==> src/rtl/wb_pwm_n.sv <==
// wb_pwm_n: multi-channel PWM behind an 8-bit zero-wait-state Wishbone register file,
// with shadowed period/duty registers and a period-wrap interrupt.

// One PWM channel: active duty register plus registered compare output.
module wb_pwm_lane #(
   parameter int CNT_W = 8
) (
   input  logic             clk,
   input  logic             rst,
   input  logic             en,
   input  logic             load,
   input  logic [CNT_W-1:0] cnt,
   input  logic [CNT_W-1:0] duty_sh,
   output logic             pwm
);
   logic [CNT_W-1:0] duty_act;

   always_ff @(posedge clk) begin
      if (rst) begin
         duty_act <= '0;
         pwm      <= 1'b0;
      end else begin
         if (load) duty_act <= duty_sh;
         pwm <= en && (cnt < duty_act);
      end
   end
endmodule

module wb_pwm_n #(
   parameter int N_CH      = 6,
   parameter int CNT_W     = 8,
   parameter int CNT_PRESC = 24
) (
   input  logic            wb_clk_i,
   input  logic            wb_rst_i,
   input  logic [4:0]      wb_adr_i,
   input  logic [7:0]      wb_dat_i,
   output logic [7:0]      wb_dat_o,
   input  logic            wb_we_i,
   input  logic            wb_stb_i,
   output logic            wb_ack_o,
   output logic [N_CH-1:0] pwm_o,
   output logic [N_CH-1:0] pwm_e_o,
   output logic            irq_req_o,
   input  logic            irq_ack_i
);
   localparam int            PW        = (CNT_PRESC > 1) ? $clog2(CNT_PRESC) : 1;
   localparam logic [PW-1:0] PRESC_MAX = PW'(CNT_PRESC - 1);

   logic                        en, irq_en, upd, irq_f;
   logic [7:0]                  ena;
   logic [PW-1:0]               presc;
   logic [CNT_W-1:0]            cnt, per_sh, per_act;
   logic [N_CH-1:0][CNT_W-1:0]  duty_sh;
   logic                        wr, wr_ctrl, tick, wrap, load;

   // Registers are CNT_W wide but addressed as bytes; bits at/above CNT_W vanish.
   function automatic logic [CNT_W-1:0] put_byte(logic [CNT_W-1:0] old, logic [7:0] b, logic hi);
      logic [15:0] t;
      t = 16'(old);
      if (hi) t[15:8] = b;
      else    t[7:0]  = b;
      return t[CNT_W-1:0];
   endfunction

   function automatic logic [7:0] get_byte(logic [CNT_W-1:0] v, logic hi);
      logic [15:0] t;
      t = 16'(v);
      return hi ? t[15:8] : t[7:0];
   endfunction

   assign wr        = wb_stb_i && wb_we_i;
   assign wr_ctrl   = wr && (wb_adr_i == 5'd0);
   assign tick      = en && (presc == PRESC_MAX);
   assign wrap      = tick && (cnt == per_act);
   // While disabled the active set tracks the shadow set continuously.
   assign load      = !en || (wrap && upd);
   assign wb_ack_o  = wb_stb_i;
   assign irq_req_o = irq_f && irq_en;
   assign pwm_e_o   = ena[N_CH-1:0];

   always_ff @(posedge wb_clk_i) begin
      if (wb_rst_i) begin
         en      <= 1'b0;
         irq_en  <= 1'b0;
         upd     <= 1'b0;
         irq_f   <= 1'b0;
         ena     <= '0;
         per_sh  <= '1;
         per_act <= '1;
         presc   <= '0;
         cnt     <= '0;
      end else begin
         if (wr_ctrl) begin
            en     <= wb_dat_i[0];
            irq_en <= wb_dat_i[1];
         end
         // A UPD write landing on the consuming wrap stays pending for the next one.
         if (!en)                         upd <= 1'b0;
         else if (wr_ctrl && wb_dat_i[2]) upd <= 1'b1;
         else if (wrap)                   upd <= 1'b0;

         if (wrap)                                         irq_f <= 1'b1;
         else if (irq_ack_i || (wr_ctrl && wb_dat_i[3]))   irq_f <= 1'b0;

         if (wr && wb_adr_i == 5'd1) ena    <= wb_dat_i;
         if (wr && wb_adr_i == 5'd2) per_sh <= put_byte(per_sh, wb_dat_i, 1'b0);
         if (wr && wb_adr_i == 5'd3) per_sh <= put_byte(per_sh, wb_dat_i, 1'b1);
         if (load) per_act <= per_sh;

         if (!en || tick) presc <= '0;
         else             presc <= presc + 1'b1;

         if (!en || wrap) cnt <= '0;
         else if (tick)   cnt <= cnt + 1'b1;
      end
   end

   always_ff @(posedge wb_clk_i) begin
      if (wb_rst_i) begin
         duty_sh <= '0;
      end else begin
         for (int k = 0; k < N_CH; k++) begin
            if (wr && wb_adr_i == 5'(8 + 2*k)) duty_sh[k] <= put_byte(duty_sh[k], wb_dat_i, 1'b0);
            if (wr && wb_adr_i == 5'(9 + 2*k)) duty_sh[k] <= put_byte(duty_sh[k], wb_dat_i, 1'b1);
         end
      end
   end

   always_comb begin
      wb_dat_o = 8'h00;
      case (wb_adr_i)
         5'd0:    wb_dat_o = {4'b0000, irq_f, upd, irq_en, en};
         5'd1:    wb_dat_o = ena;
         5'd2:    wb_dat_o = get_byte(per_sh, 1'b0);
         5'd3:    wb_dat_o = get_byte(per_sh, 1'b1);
         default: begin
            for (int k = 0; k < N_CH; k++) begin
               if (wb_adr_i == 5'(8 + 2*k)) wb_dat_o = get_byte(duty_sh[k], 1'b0);
               if (wb_adr_i == 5'(9 + 2*k)) wb_dat_o = get_byte(duty_sh[k], 1'b1);
            end
         end
      endcase
   end

   for (genvar k = 0; k < N_CH; k++) begin : g_lane
      wb_pwm_lane #(.CNT_W(CNT_W)) u_lane (
         .clk     (wb_clk_i),
         .rst     (wb_rst_i),
         .en      (en),
         .load    (load),
         .cnt     (cnt),
         .duty_sh (duty_sh[k]),
         .pwm     (pwm_o[k])
      );
   end
endmodule

==> config.mk <==
export PLATFORM = asap7
export DESIGN_NAME = wb_pwm_n
export DESIGN_NICKNAME = d
export VERILOG_FILES = /design/src/rtl/wb_pwm_n.sv
export SDC_FILE = /design/constraint.sdc
export NUM_CORES = 1
export LEC_CHECK = 0
export BUFFER_PORTS_ARGS = -buffer_cell BUFx2_ASAP7_75t_R
export CORE_MARGIN = 1.5
export CORE_UTILIZATION = 55
export CORNER = TC
export CTS_CLUSTER_SIZE = 20
export DETAILED_ROUTE_END_ITERATION = 6
export PLACE_DENSITY = 0.75
export SETUP_SLACK_MARGIN = 15.0
export SYNTH_ARGS = -nofsm -noshare
export SYNTH_HDL_FRONTEND = slang
export SYNTH_HIERARCHICAL = 1
export SYNTH_MINIMUM_KEEP_SIZE = 0
export SYNTH_SLANG_ARGS = --single-unit
==> constraint.sdc <==
# times in ps, capacitances in fF
create_clock -name wb_clk_i -period 450 [get_ports wb_clk_i]
set_clock_uncertainty 15 [all_clocks]
set_input_delay 112.5 -clock wb_clk_i [delete_from_list [all_inputs] [get_ports wb_clk_i]]
set_output_delay 112.5 -clock wb_clk_i [all_outputs]
set_load 1 [all_outputs]
Word-level counts from Yosys, hierarchy flattened --
Cells that the tools add are included.
Cells by class: $add $sub $neg 2, $lt $le $gt $ge 6, equal/unequal tests 17, multiplexer cells 17, bitwise logic cells 8, reduce and logical (&&, ||, !) cells 47
Operators by type and width (number):
- $mux 8 | 12
- $lt 8x8->1 | 6
- $eq 5x4->1 const B | 8
- $pmux 8 s4 | 1
- $logic_and 1x1->1 | 29
- $eq 5x5->1 const B | 5
- $reduce_and 2->1 | 7
- $eq 5x2->1 const B | 2
- $add 8x1->8 const B | 1
- $eq 8x8->1 | 1
- $not 1->1 | 8
- $reduce_or 2->1 | 3
- $add 5x1->5 const B | 1
- $eq 5x1->1 const B | 1
- $logic_not 5->1 | 1
- $logic_or 1x1->1 | 4
- $mux 1 | 4
- $reduce_bool 2->1 | 2
- $logic_not 1->1 | 1
Storage, ports and cells: flip-flop bits (word level) 143, output and inout bits 22, logic and storage cells 124

Logic depth before layout (Yosys ltp) --
Gate-level depths: netlist of run 1.
depth after elaboration 14, gate-level depth with buffers 10, gate-level depth less buffers 8

Hierarchy --
The synthesis of run 1 kept the hierarchy.
By module, submodules not included:
- wb_pwm_n | instances 1, cells each 508, area each 65.523 µm², seq. area each 25.952 µm²
- wb_pwm_lane | instances 6, cells each 50, area each 7.013 µm², seq. area each 2.624 µm²

Worst setup path after synthesis of run 1 --
Ideal clock, no wire load.
kind reg-to-reg, from register en, to register g_lane[0].u_lane.duty_act[3], arrival time 383.5 ps, data required time 414.9 ps, path slack 31.4 ps, stages on the path, launching flop included 10, path buffers 1, period minus slack after synthesis 418.6 ps, cells stage by stage DFFHQNx1 > INVx1 > AND4x1 > AND5x2 > NOR2x1 > INVx1 > INVx2 > BUFx2 > NAND2x1 > OA211x2
On the way: word-level cells in the longest chain between the ends 4, elaborated cells on any way between the ends 5, classes of those cells reduce/logical (5)
Ends and longest elaborated chain:
- start: declaration | line 50 | logic en, irq_en, upd, irq_f;
- start signal: assignment | line 95 | en <= wb_dat_i[0];
- $logic_and 1x1->1 | line 74 | assign tick = en && (presc == PRESC_MAX);
- $logic_and 1x1->1 | line 75 | assign wrap = tick && (cnt == per_act);
- $logic_and 1x1->1 | line 77 | assign load = !en || (wrap && upd);
- $logic_or 1x1->1 (*) | line 77
- net load | line 55 | logic wr, wr_ctrl, tick, wrap, load;
- end signal: assignment | line 23 | if (load) duty_act <= duty_sh;
- end: declaration | line 16 | logic [CNT_W-1:0] duty_act;
The timed path passes the listed nets; every way through them passes the cells marked *. A chain may end at the register's enable or synchronous reset.

Final worst setup path of run 1 --
from input port wb_adr_i[2], to output port wb_dat_o[2]
On the way: word-level cells in the longest chain between the ends 14, elaborated cells on any way between the ends 29, classes of those cells eq/ne (15); mux (13); reduce/logical (1)
Ends and longest elaborated chain:
- start: declaration | line 36 | input logic [4:0] wb_adr_i,
- $eq 5x4->1 | line 139 | if (wb_adr_i == 5'(8 + 2*k)) wb_dat_o = get_byte(duty_sh[k], 1'b0);
- $mux 8 | line 139
- $mux 8 | line 140 | if (wb_adr_i == 5'(9 + 2*k)) wb_dat_o = get_byte(duty_sh[k], 1'b1);
- $mux 8 | line 139
- $mux 8 | line 140
- $mux 8 | line 139
- $mux 8 | line 140
- $mux 8 | line 139
- $mux 8 | line 140
- $mux 8 | line 139
- $mux 8 | line 140
- $mux 8 | line 139
- $mux 8 | line 140
- $pmux 8 s4 (*) | line 132 | case (wb_adr_i)
- end: declaration | line 38 | output logic [7:0] wb_dat_o,
Every way passes the cells marked *; elsewhere a longest branch is shown, timed or not.

==> flow_metrics.py, run 1 <==
metrics = {
    "sta": {
        "max_clock_freq_ghz": 2.29,
        "finalSetupTns_ps": 0,
        "setup_ws_ps": 12.6,
        "setup_viol": 0,
        "maxSlewHeadroom": 0.410,
        "finalCriticalPeriod_ps": 437,
        "hold_viol_final": 0,
        "drv_slew": 0,
        "timing.hold.ws_ps": 47.4,
        "rsz0062_at_grt": "yes",
        "layout_worst_path_cycle_share": 0.972,
        "tightest_slew_ps": 189,
    },
    "setup_path": {
        "crit_required_ps": 323,
        "crit_type": "in -> out",
        "worstPathMaxFanout": 6,
        "critical_path.slowest_cell": "OR4x1",
        "cp-start-kind": "input pin",
        "crit_chain": "BUFx12f -> OR2x6 -> OR4x1 -> BUFx3 -> OA222x2 -> INVx1 -> OR4x1 -> BUFx3",
        "cp-end-kind": "primary output",
        "slowest_delay_ps": 51,
        "r2r_slack_ps": 26,
        "arrival_ps": 310,
    },
    "die": {
        "core_area_um2": 192,
        "die_w_um": 17.0,
        "start_util": 0.561,
        "fp-row-count": 51,
        "pin_count": 40,
        "die_y_um": 17.0,
        "dieArea_um2": 289,
    },
    "pwr": {
        "powerDensity_nw_per_um2": 7020,
        "leakage_nw": 126,
        "peakVddDrop_mv": 3.44,
        "power.total_mw": 0.830,
    },
    "outcome": {
        "status": "finished, final reports clean",
    },
    "clocking": {
        "clock-sinks": 143,
        "clkLatencyLatePin_ps": 86,
        "htreeDepth": 4,
        "cts_tree": "built",
        "cts_buffer_depth": 2,
        "cts-root-buf": "BUFx4",
        "path_clk_slew_ps": 16,
        "cts_buffers": 17,
        "hold_buffers": 0,
    },
    "hold_path": {
        "hp-class": "in -> reg",
    },
    "placement": {
        "hpwl_um": 1630,
        "pre_cts_ws_ps": 4.16,
        "numPortBuffers": 39,
        "place.gp.congestion": 0.576,
    },
    "synth": {
        "synth-compound-area-share": 0.217,
        "synth_cell_type_count": 36,
        "synthCells": 808,
        "syn_nets": 826,
        "yosys.area_share.xor_xnor": 0.0657,
        "syn-cell-area_um2": 108,
        "ys_seq_area_frac": 0.388,
        "synthAdderAreaFrac": 0.0146,
        "synth-simple-area-share": 0.224,
        "ys_warn_count": 38,
        "synth-seq-cells": 143,
        "synth_comb_area_leader": "simple AND/OR/NAND/NOR gates",
        "postSynthAreaPerCell_um2": 0.133,
    },
    "global_route": {
        "globalRouteOverflowTotal": 0,
        "grtUsageTotal": 0.0962,
        "gr-usage-m2": 0.222,
        "grt_pass1_wl_um": 3490,
        "grt_max_degree": 68,
        "grt_busiest_layer": "M2",
        "gr-usage-m4": 0.0258,
        "grt_pass1_vias": 6747,
        "use_m3": 0.200,
    },
    "routing": {
        "vias": 7414,
        "dr.pass1.iters": 4,
        "drc": 0,
        "drt_iter0_markers": 188,
        "ant_nets": 0,
        "viasPerCell": 7.75,
        "wl_um": 2270,
        "avgRoutedWirePerCell_um": 2.37,
    },
    "final_layout": {
        "fin_nets": 860,
        "drive_gt1_frac": 0.400,
        "antenna_cells": 0,
        "finalCoreUtilization": 0.616,
        "area_growth_pct": 9.84,
    },
    "flow_run": {
        "maxCapViolations": 0,
    },
}
-- flip-flops by register name, indices dropped and copies added, names as in the netlist --
name and count:
irq_en 1, per_act 8, duty_sh 48, presc 5, g_lane.u_lane/duty_act 48, upd 1
ena 8, cnt 8, en 1, g_lane.u_lane/pwm 6, irq_f 1, per_sh 8
-- cell usage in the layout, fill, tap and decap left out, drive strengths merged, types with 18 or more instances in the layout --
cell / netlist / layout
OAI22: 20 / 20
NAND2: 130 / 130
XOR2: 25 / 25
BUF: 51 / 88
INV: 106 / 114
OA211: 109 / 109
DFFHQN: 143 / 143
OA21: 18 / 18
AND2: 25 / 25
XNOR2: 19 / 19
OR4: 27 / 27
-- worst max-delay path, delay by kind of cell --
family	cells	cell delay (ps)
simple gates	3	98
buf+inv	4	68
compound gates	1	30
-- cells by family (layout without fill, tap and decap cells) --
group           count (synthesis)  after routing
simple gates                  257            257
compound gates                195            195
buf+inv                       157            204
flops                         143            143
xor+xnor                       44             44
fa+ha+maj                      12             12
-- through the flow --
stage / area [µm²] / std cells
floorplan: 108 / 808
global placement: 110 / 920
detailed placement: 110 / 920
CTS: 118 / 955
global route: 118 / 957
finish: 118 / 957
-- report_power, final --
| part | internal, mW | switching [mW] | total, mW |
|---|---|---|---|
| Combinational | 0.0134 | 0.0192 | 0.0328 |
| Sequential | 0.381 | 0.00279 | 0.383 |
| Clock | 0.248 | 0.166 | 0.414 |
-- metal layers --
layer  up-vias  wire, µm
M2        4068       870
M1        2843         -
M5           3        30
M4          39       209
M7           -         0
M3         461      1150
M6           0         4
-- Yosys cell counts (all sizes together) --
cell / instances / area share
MAJ: 12 / 0.015
XOR2: 25 / 0.037
OR2: 17 / 0.014
OR3: 14 / 0.011
OR5: 8 / 0.0087
AO32: 1 / 0.0011
OAI21: 5 / 0.0054
AND2: 25 / 0.024
AND4: 9 / 0.0085
INV: 106 / 0.044
AOI211: 7 / 0.011
NOR3: 2 / 0.0030
OA22: 6 / 0.0081
OR4: 27 / 0.026
AO21: 16 / 0.013
BUF: 51 / 0.047
AO22: 6 / 0.0073
NAND2: 130 / 0.11
XNOR2: 19 / 0.028
OAI22: 20 / 0.027
AND5: 7 / 0.0092
AOI21: 6 / 0.0065
OA21: 18 / 0.017
OA211: 109 / 0.12
NOR2: 12 / 0.0098
DFFHQN: 143 / 0.39
OA222: 1 / 0.0016
AND3: 6 / 0.0050
-- final timing paths --
path                          startpoint                                   endpoint  cells past startpoint
setup / recovery             wb_adr_i[2]                                wb_dat_o[2]                      8
hold / removal                 irq_ack_i                         irq_f$_SDFFE_PP0P_                      3
setup reg to reg     cnt[1]$_SDFFE_PP0P_  g_lane[5].u_lane/duty_act[1]$_SDFFE_PP0P_                      8
hold reg to reg   per_sh[3]$_SDFFE_PP1P_                    per_act[3]$_SDFFE_PP1P_                      2
-- final cells by class --
type / instances / area [µm²]
tap: 102 / 2.97
multi-input combinational: 508 / 56.2
clock inverter: 10 / 1.41
fill: 909 / 73.7
clock buffer: 22 / 5.00
sequential: 143 / 41.7
inverter: 106 / 4.80
timing repair buffer: 66 / 6.11
-- what timing repair did --
action | CTS | global route
setup buffers | 3 | 2
setup endpoints to repair | 55 | 8
pin swaps | 13 | 13
resized for setup | 14 | 10
No activity file was read; power rests on OpenSTA's default activity.
==> run 2, diff against run 1 <==
--- a/config.mk
+++ b/config.mk
@@ -5,8 +5,8 @@
 export SDC_FILE = /design/constraint.sdc
 export NUM_CORES = 1
 export LEC_CHECK = 0
-export BUFFER_PORTS_ARGS = -buffer_cell BUFx2_ASAP7_75t_R
-export CORE_MARGIN = 1.5
+export BUFFER_PORTS_ARGS = -buffer_cell BUFx4_ASAP7_75t_R
+export CORE_MARGIN = 1.2
 export CORE_UTILIZATION = 55
 export CORNER = TC
 export CTS_CLUSTER_SIZE = 20
==> run 2 against run 1 <==
Effect of this change: clock-buffer cell count rose by 5; register-to-register slack gained 5 ps; highest routed layer is now M5; sequential cell count unchanged; setup slack gained 0.099 ps; largest power group unchanged; critical path type unchanged.
==> flow_metrics.py, run 2 (synthesis gave the netlist of run 1 again) <==
metrics = {
    "sta": {
        "setup_viol": 0,
        "layout_worst_path_cycle_share": 0.972,
        "maxSlewHeadroom": 0.403,
        "max_clock_freq_ghz": 2.29,
        "setup_ws_ps": 12.7,
        "finalCriticalPeriod_ps": 437,
        "timing.hold.ws_ps": 52.5,
        "hold_viol_final": 0,
        "tightest_slew_ps": 191,
        "drv_slew": 0,
        "rsz0062_at_grt": "yes",
    },
    "routing": {
        "drc": 0,
        "drt_iter0_markers": 253,
        "vias": 7317,
        "ant_nets": 0,
        "dr.pass1.iters": 4,
        "viasPerCell": 7.64,
        "wl_um": 2300,
        "avgRoutedWirePerCell_um": 2.41,
    },
    "global_route": {
        "grt_pass1_wl_um": 3530,
        "grt_max_degree": 45,
        "gr-usage-m2": 0.235,
        "grtUsageTotal": 0.106,
        "gr-usage-m4": 0.0290,
        "globalRouteOverflowTotal": 0,
        "grt_busiest_layer": "M2",
        "use_m3": 0.221,
        "grt_pass1_vias": 6827,
    },
    "final_layout": {
        "final_cell_area_um2": 120,
        "antenna_cells": 0,
        "area_growth_pct": 11.7,
        "reg_top3": "duty_sh: 48 flops, g_lane.u_lane/duty_act: 48 flops",
        "layout_common_cells": "143 x DFFHQNx1, 129 x NAND2x1, 109 x OA211x2",
        "drive_gt1_frac": 0.402,
        "mostFrequentLayoutCell": "DFFHQNx1",
        "fin_nets": 861,
    },
    "setup_path": {
        "critical_path.slowest_cell": "OR5x1",
        "startpoint": "wb_adr_i[2]",
        "cp.buffers_inverters": 5,
        "cpMostUsedCell": "BUFx3",
        "timing.rr.start": "cnt[1]$_SDFFE_PP0P_",
        "crit_required_ps": 323,
        "r2r_slack_ps": 30,
        "cpLargestDelayFamily": "buffers and inverters",
        "cp-end-kind": "primary output",
        "cp-start-kind": "input pin",
        "slowest_delay_ps": 57,
        "crit_type": "in -> out",
        "crit_chain": "BUFx12f -> BUFx3 -> OR5x1 -> BUFx3 -> BUFx6f -> OAI22x1 -> OR4x1 -> BUFx4f",
        "worstPathMaxFanout": 4,
        "arrival_ps": 310,
    },
    "placement": {
        "hpwl_um": 1660,
        "placed_area_um2": 112,
        "numPortBuffers": 39,
        "place.gp.congestion": 0.613,
        "pre_cts_ws_ps": -12.6,
    },
    "die": {
        "pin_count": 40,
        "dieArea_um2": 269,
        "start_util": 0.561,
        "fp-row-count": 51,
        "core_area_um2": 192,
        "die_w_um": 16.4,
        "die_y_um": 16.4,
    },
    "clocking": {
        "clock-sinks": 143,
        "cts_buffers": 17,
        "clkLatencyLatePin_ps": 84,
        "cts_tree": "built",
        "path_clk_slew_ps": 16,
        "htreeDepth": 4,
        "cts_buffer_depth": 2,
        "cts-root-buf": "BUFx4",
        "hold_buffers": 0,
    },
    "hold_path": {
        "hp-class": "in -> reg",
        "min_from": "irq_ack_i",
    },
    "pwr": {
        "peakVddDrop_mv": 3.56,
        "leakage_nw": 131,
        "powerDensity_nw_per_um2": 7460,
    },
    "flow_run": {
        "maxCapViolations": 0,
    },
    "outcome": {
        "status": "finished, final reports clean",
    },
}
==> run 2: changes by cell type in the layout (fill, tap and decap cells not counted), sizes merged <==
cell     change
BUF          +6
CKINVDC      -2
INV          -3
==> run 2: final timing paths <==
path | cells past startpoint | to
max | 8 | wb_dat_o[2]
min | 3 | irq_f$_SDFFE_PP0P_
max reg2reg | 8 | g_lane[1].u_lane/duty_act[4]$_SDFFE_PP0P_
min reg2reg | 2 | presc[2]$_SDFF_PP0_
==> run 2: power breakdown <==
part	switching, mW	internal (mW)
sequential	0.00285	0.381
combinational	0.0194	0.0151
clock	0.159	0.320
total	0.181	0.716
==> run 2: metrics by stage <==
stage | util | instances | total power, mW | setup TNS [ps]
after floorplan | - | 808 | 0.416 | 0
after global placement | 0.582 | 920 | 0.428 | -14.4
after detailed placement | 0.582 | 920 | 0.428 | -31.6
after CTS | 0.625 | 957 | 0.897 | 0
after global routing | 0.627 | 958 | 0.912 | 0
final | 0.627 | 958 | 0.897 | 0
==> run 2: worst min-delay path: cells and delay by family <==
family / cells / cell delay (ps)
buffers and inverters: 1 / 20
AO/OA/AOI/OAI: 2 / 31
==> run 2: cell type report <==
class | count | area [µm²]
clock buffers | 27 | 6.63
clock inverters | 5 | 0.437
fillers | 945 | 71.6
inverters | 106 | 4.83
multi-input cells | 508 | 56.2
flip-flops and latches | 143 | 41.7
well taps | 102 | 2.97
repair buffers | 67 | 7.42
==> run 2: repair_timing <==
item	CTS	global route
gates resized for setup	23	8
setup buffers	5	1
endpoints found under the setup margin	56	8
pin swaps	17	15
==> run 2: layer usage <==
metal,vias to the layer above,wire [µm]
M5,0,65
M1,2845,-
M6,0,0
M3,402,1170
M2,4017,866
M4,53,200
M7,-,0
==> run 3, diff against run 2 <==
--- a/config.mk
+++ b/config.mk
@@ -5,7 +5,9 @@
 export SDC_FILE = /design/constraint.sdc
 export NUM_CORES = 1
 export LEC_CHECK = 0
+export ABC_CLOCK_PERIOD_IN_PS = 450
 export BUFFER_PORTS_ARGS = -buffer_cell BUFx4_ASAP7_75t_R
+export CAP_MARGIN = 10
 export CORE_MARGIN = 1.2
 export CORE_UTILIZATION = 55
 export CORNER = TC
==> constraint.sdc (replaced) <==
# times in ps, capacitances in fF
create_clock -name wb_clk_i -period 450 [get_ports wb_clk_i]
set_clock_uncertainty 15 [all_clocks]
set_input_delay 90 -clock wb_clk_i [delete_from_list [all_inputs] [get_ports wb_clk_i]]
set_output_delay 90 -clock wb_clk_i [all_outputs]
set_load 1 [all_outputs]
==> run 3 against run 2 <==
Effect of this change: global-route usage down 0.20 points; clock power down 15%; utilization down 1.9 points; die area unchanged; setup slack better by 14 ps; final cell count down 1.5%; sequential cell count unchanged; sequential share of layout area up 1.1 points; highest routed layer unchanged.
==> flow_metrics.py, run 3 (synthesis gave the netlist of run 1 again) <==
metrics = {
    "setup_path": {
        "timing.rr.start": "cnt[1]$_SDFFE_PP0P_",
        "crit_required_ps": 345,
        "cp-end-kind": "primary output",
        "ff2ff_path_depth": 8,
        "arrival_ps": 318,
        "cpMostUsedCell": "BUFx4",
        "critical_path.slowest_cell": "OR4x1",
        "r2r_end": "g_lane[3].u_lane/duty_act[6]$_SDFFE_PP0P_",
        "crit_type": "in -> out",
        "slowest_delay_ps": 59,
        "worstPathMaxFanout": 7,
        "r2r_slack_ps": 37,
        "cp-start-kind": "input pin",
        "crit_chain": "BUFx4 -> OR2x2 -> OR4x1 -> OA22x2 -> OA211x2 -> NAND2x1 -> BUFx4",
    },
    "clocking": {
        "htreeDepth": 4,
        "cts-root-buf": "BUFx4",
        "cts_tree": "built",
        "hold_buffers": 0,
        "cts_buffers": 17,
        "clkLatencyLatePin_ps": 84,
        "path_clk_slew_ps": 15,
        "postCtsSetupRepairBufs": 0,
        "post_cts_resized": 1,
        "clock-sinks": 143,
        "cts_buffer_depth": 2,
    },
    "pwr": {
        "peakVddDrop_mv": 2.76,
        "p_int_mw": 0.651,
        "netSwitchingFraction": 0.208,
        "leakage_nw": 124,
        "seqPwrFrac": 0.468,
        "powerDensity_nw_per_um2": 7050,
        "power_frac_clock": 0.495,
        "p_switching_mw": 0.171,
        "p_comb_frac": 0.038,
    },
    "hold_path": {
        "hold_depth": 3,
        "min_from": "irq_ack_i",
        "holdPathEnd": "irq_f$_SDFFE_PP0P_",
        "hp-class": "in -> reg",
    },
    "die": {
        "dieArea_um2": 269,
        "die_w_um": 16.4,
        "start_util": 0.561,
        "pin_count": 40,
        "core_area_um2": 192,
        "fp-row-count": 51,
        "die_y_um": 16.4,
    },
    "flow_run": {
        "maxCapViolations": 0,
    },
    "routing": {
        "avgRoutedWirePerCell_um": 2.38,
        "ant_nets": 0,
        "viasPerCell": 7.61,
        "drt_iter0_markers": 227,
        "dr.pass1.iters": 4,
        "routed-wl-m4_um": 207,
        "routed-wl-m3_um": 1160,
        "vias": 7182,
        "drc": 0,
        "wl_um": 2250,
        "wl_m2_um": 847,
    },
    "sta": {
        "tightest_slew_ps": 195,
        "drv_slew": 0,
        "finalCriticalPeriod_ps": 423,
        "layout_worst_path_cycle_share": 0.940,
        "hold_viol_final": 0,
        "setup_viol": 0,
        "finalSetupTns_ps": 0,
        "setup_ws_ps": 27.1,
        "maxSlewHeadroom": 0.390,
        "max_clock_freq_ghz": 2.36,
        "rsz0062_at_grt": "no",
    },
    "final_layout": {
        "fillCellCount": 926,
        "area_growth_pct": 8.39,
        "drive_gt1_frac": 0.387,
        "mostFrequentLayoutCell": "DFFHQNx1",
        "layout_common_cells": "143 x DFFHQNx1, 130 x NAND2x1, 109 x OA211x2",
        "fin_nets": 847,
        "antenna_cells": 0,
        "reg_top3": "duty_sh: 48 flops, g_lane.u_lane/duty_act: 48 flops",
    },
    "global_route": {
        "grtUsageTotal": 0.104,
        "grt_pass1_vias": 6665,
        "globalRouteOverflowTotal": 0,
        "grt_max_degree": 39,
        "grt_pass1_wl_um": 3460,
    },
    "placement": {
        "place.gp.congestion": 0.627,
        "numPortBuffers": 39,
        "pre_cts_ws_ps": 12.0,
        "hpwl_um": 1610,
    },
    "outcome": {
        "status": "finished, final reports clean",
    },
}
run 3: cell count changes in the layout (fill, tap and decap cells not counted), moves of 3 or more:
cell / change
BUFx4: +12
BUFx4f: -11
BUFx6f: -9
BUFx3: -5
BUFx2: +4
BUFx24: -3
INVx1: +3
run 3: power groups by stage:
stage          Sequential, mW  Clock (mW)  Combinational, mW
2_1_floorplan           0.396           0             0.0203
3_3_place_gp            0.396           0             0.0303
3_5_place_dp            0.396           0             0.0308
4_1_cts                 0.384       0.408             0.0309
5_1_grt                 0.384       0.421             0.0324
6_report                0.384       0.407             0.0310
run 3: per-layer routing:
| layer | up-vias | share of wire | track usage |
|---|---|---|---|
| M1 | 2818 | - | - |
| M2 | 3918 | 0.38 | 0.238 |
| M3 | 400 | 0.52 | 0.218 |
| M4 | 46 | 0.092 | 0.0263 |
| M5 | 0 | 0.015 | 0.0216 |
| M6 | 0 | 0 | 0 |
| M7 | - | 0 | 0 |
run 3: critical path: cells and delay by family:
family                 cells  cell delay [ps]
AOI/OAI and AO/OA          2               70
buffers and inverters      2               52
and+or+nand+nor            3              103
run 3: worst max path at each step:
| stage | start | end | cells after the start |
|---|---|---|---|
| 4_1_cts | wb_adr_i[0] | wb_dat_o[0] | 7 |
| 5_1_grt | wb_adr_i[1] | wb_dat_o[2] | 8 |
| 3_3_place_gp | cnt[1]$_SDFFE_PP0P_ | g_lane[5].u_lane/duty_act[3]$_SDFFE_PP0P_ | 8 |
| 3_5_place_dp | cnt[1]$_SDFFE_PP0P_ | g_lane[2].u_lane/duty_act[0]$_SDFFE_PP0P_ | 8 |
| 2_1_floorplan | en$_SDFFE_PP0P_ | g_lane[0].u_lane/duty_act[3]$_SDFFE_PP0P_ | 9 |
| 6_report | wb_adr_i[0] | wb_dat_o[0] | 7 |
run 3: per-stage QoR:
stage / hold WS [ps] / instances / cell area, µm² / util / total power, mW
final: 31.9 / 944 / 117 / 0.608 / 0.822
after floorplan: 56.4 / 808 / 108 / - / 0.416
after CTS: 28.2 / 944 / 117 / 0.608 / 0.823
after global routing: 27.7 / 944 / 117 / 0.608 / 0.838
after global placement: 58.0 / 912 / 111 / 0.577 / 0.426
after detailed placement: 60.4 / 912 / 111 / 0.577 / 0.427
run 3: final cells by class:
class / instances / area [µm²] / area share
Multi-Input combinational cell: 508 / 56.1 / 0.481
Sequential cell: 143 / 41.7 / 0.358
Clock buffer: 27 / 5.50 / 0.0471
Timing Repair Buffer: 53 / 5.21 / 0.0446
Inverter: 106 / 4.75 / 0.0408
Tap cell: 102 / 2.97 / 0.0255
Clock inverter: 5 / 0.394 / 0.00338
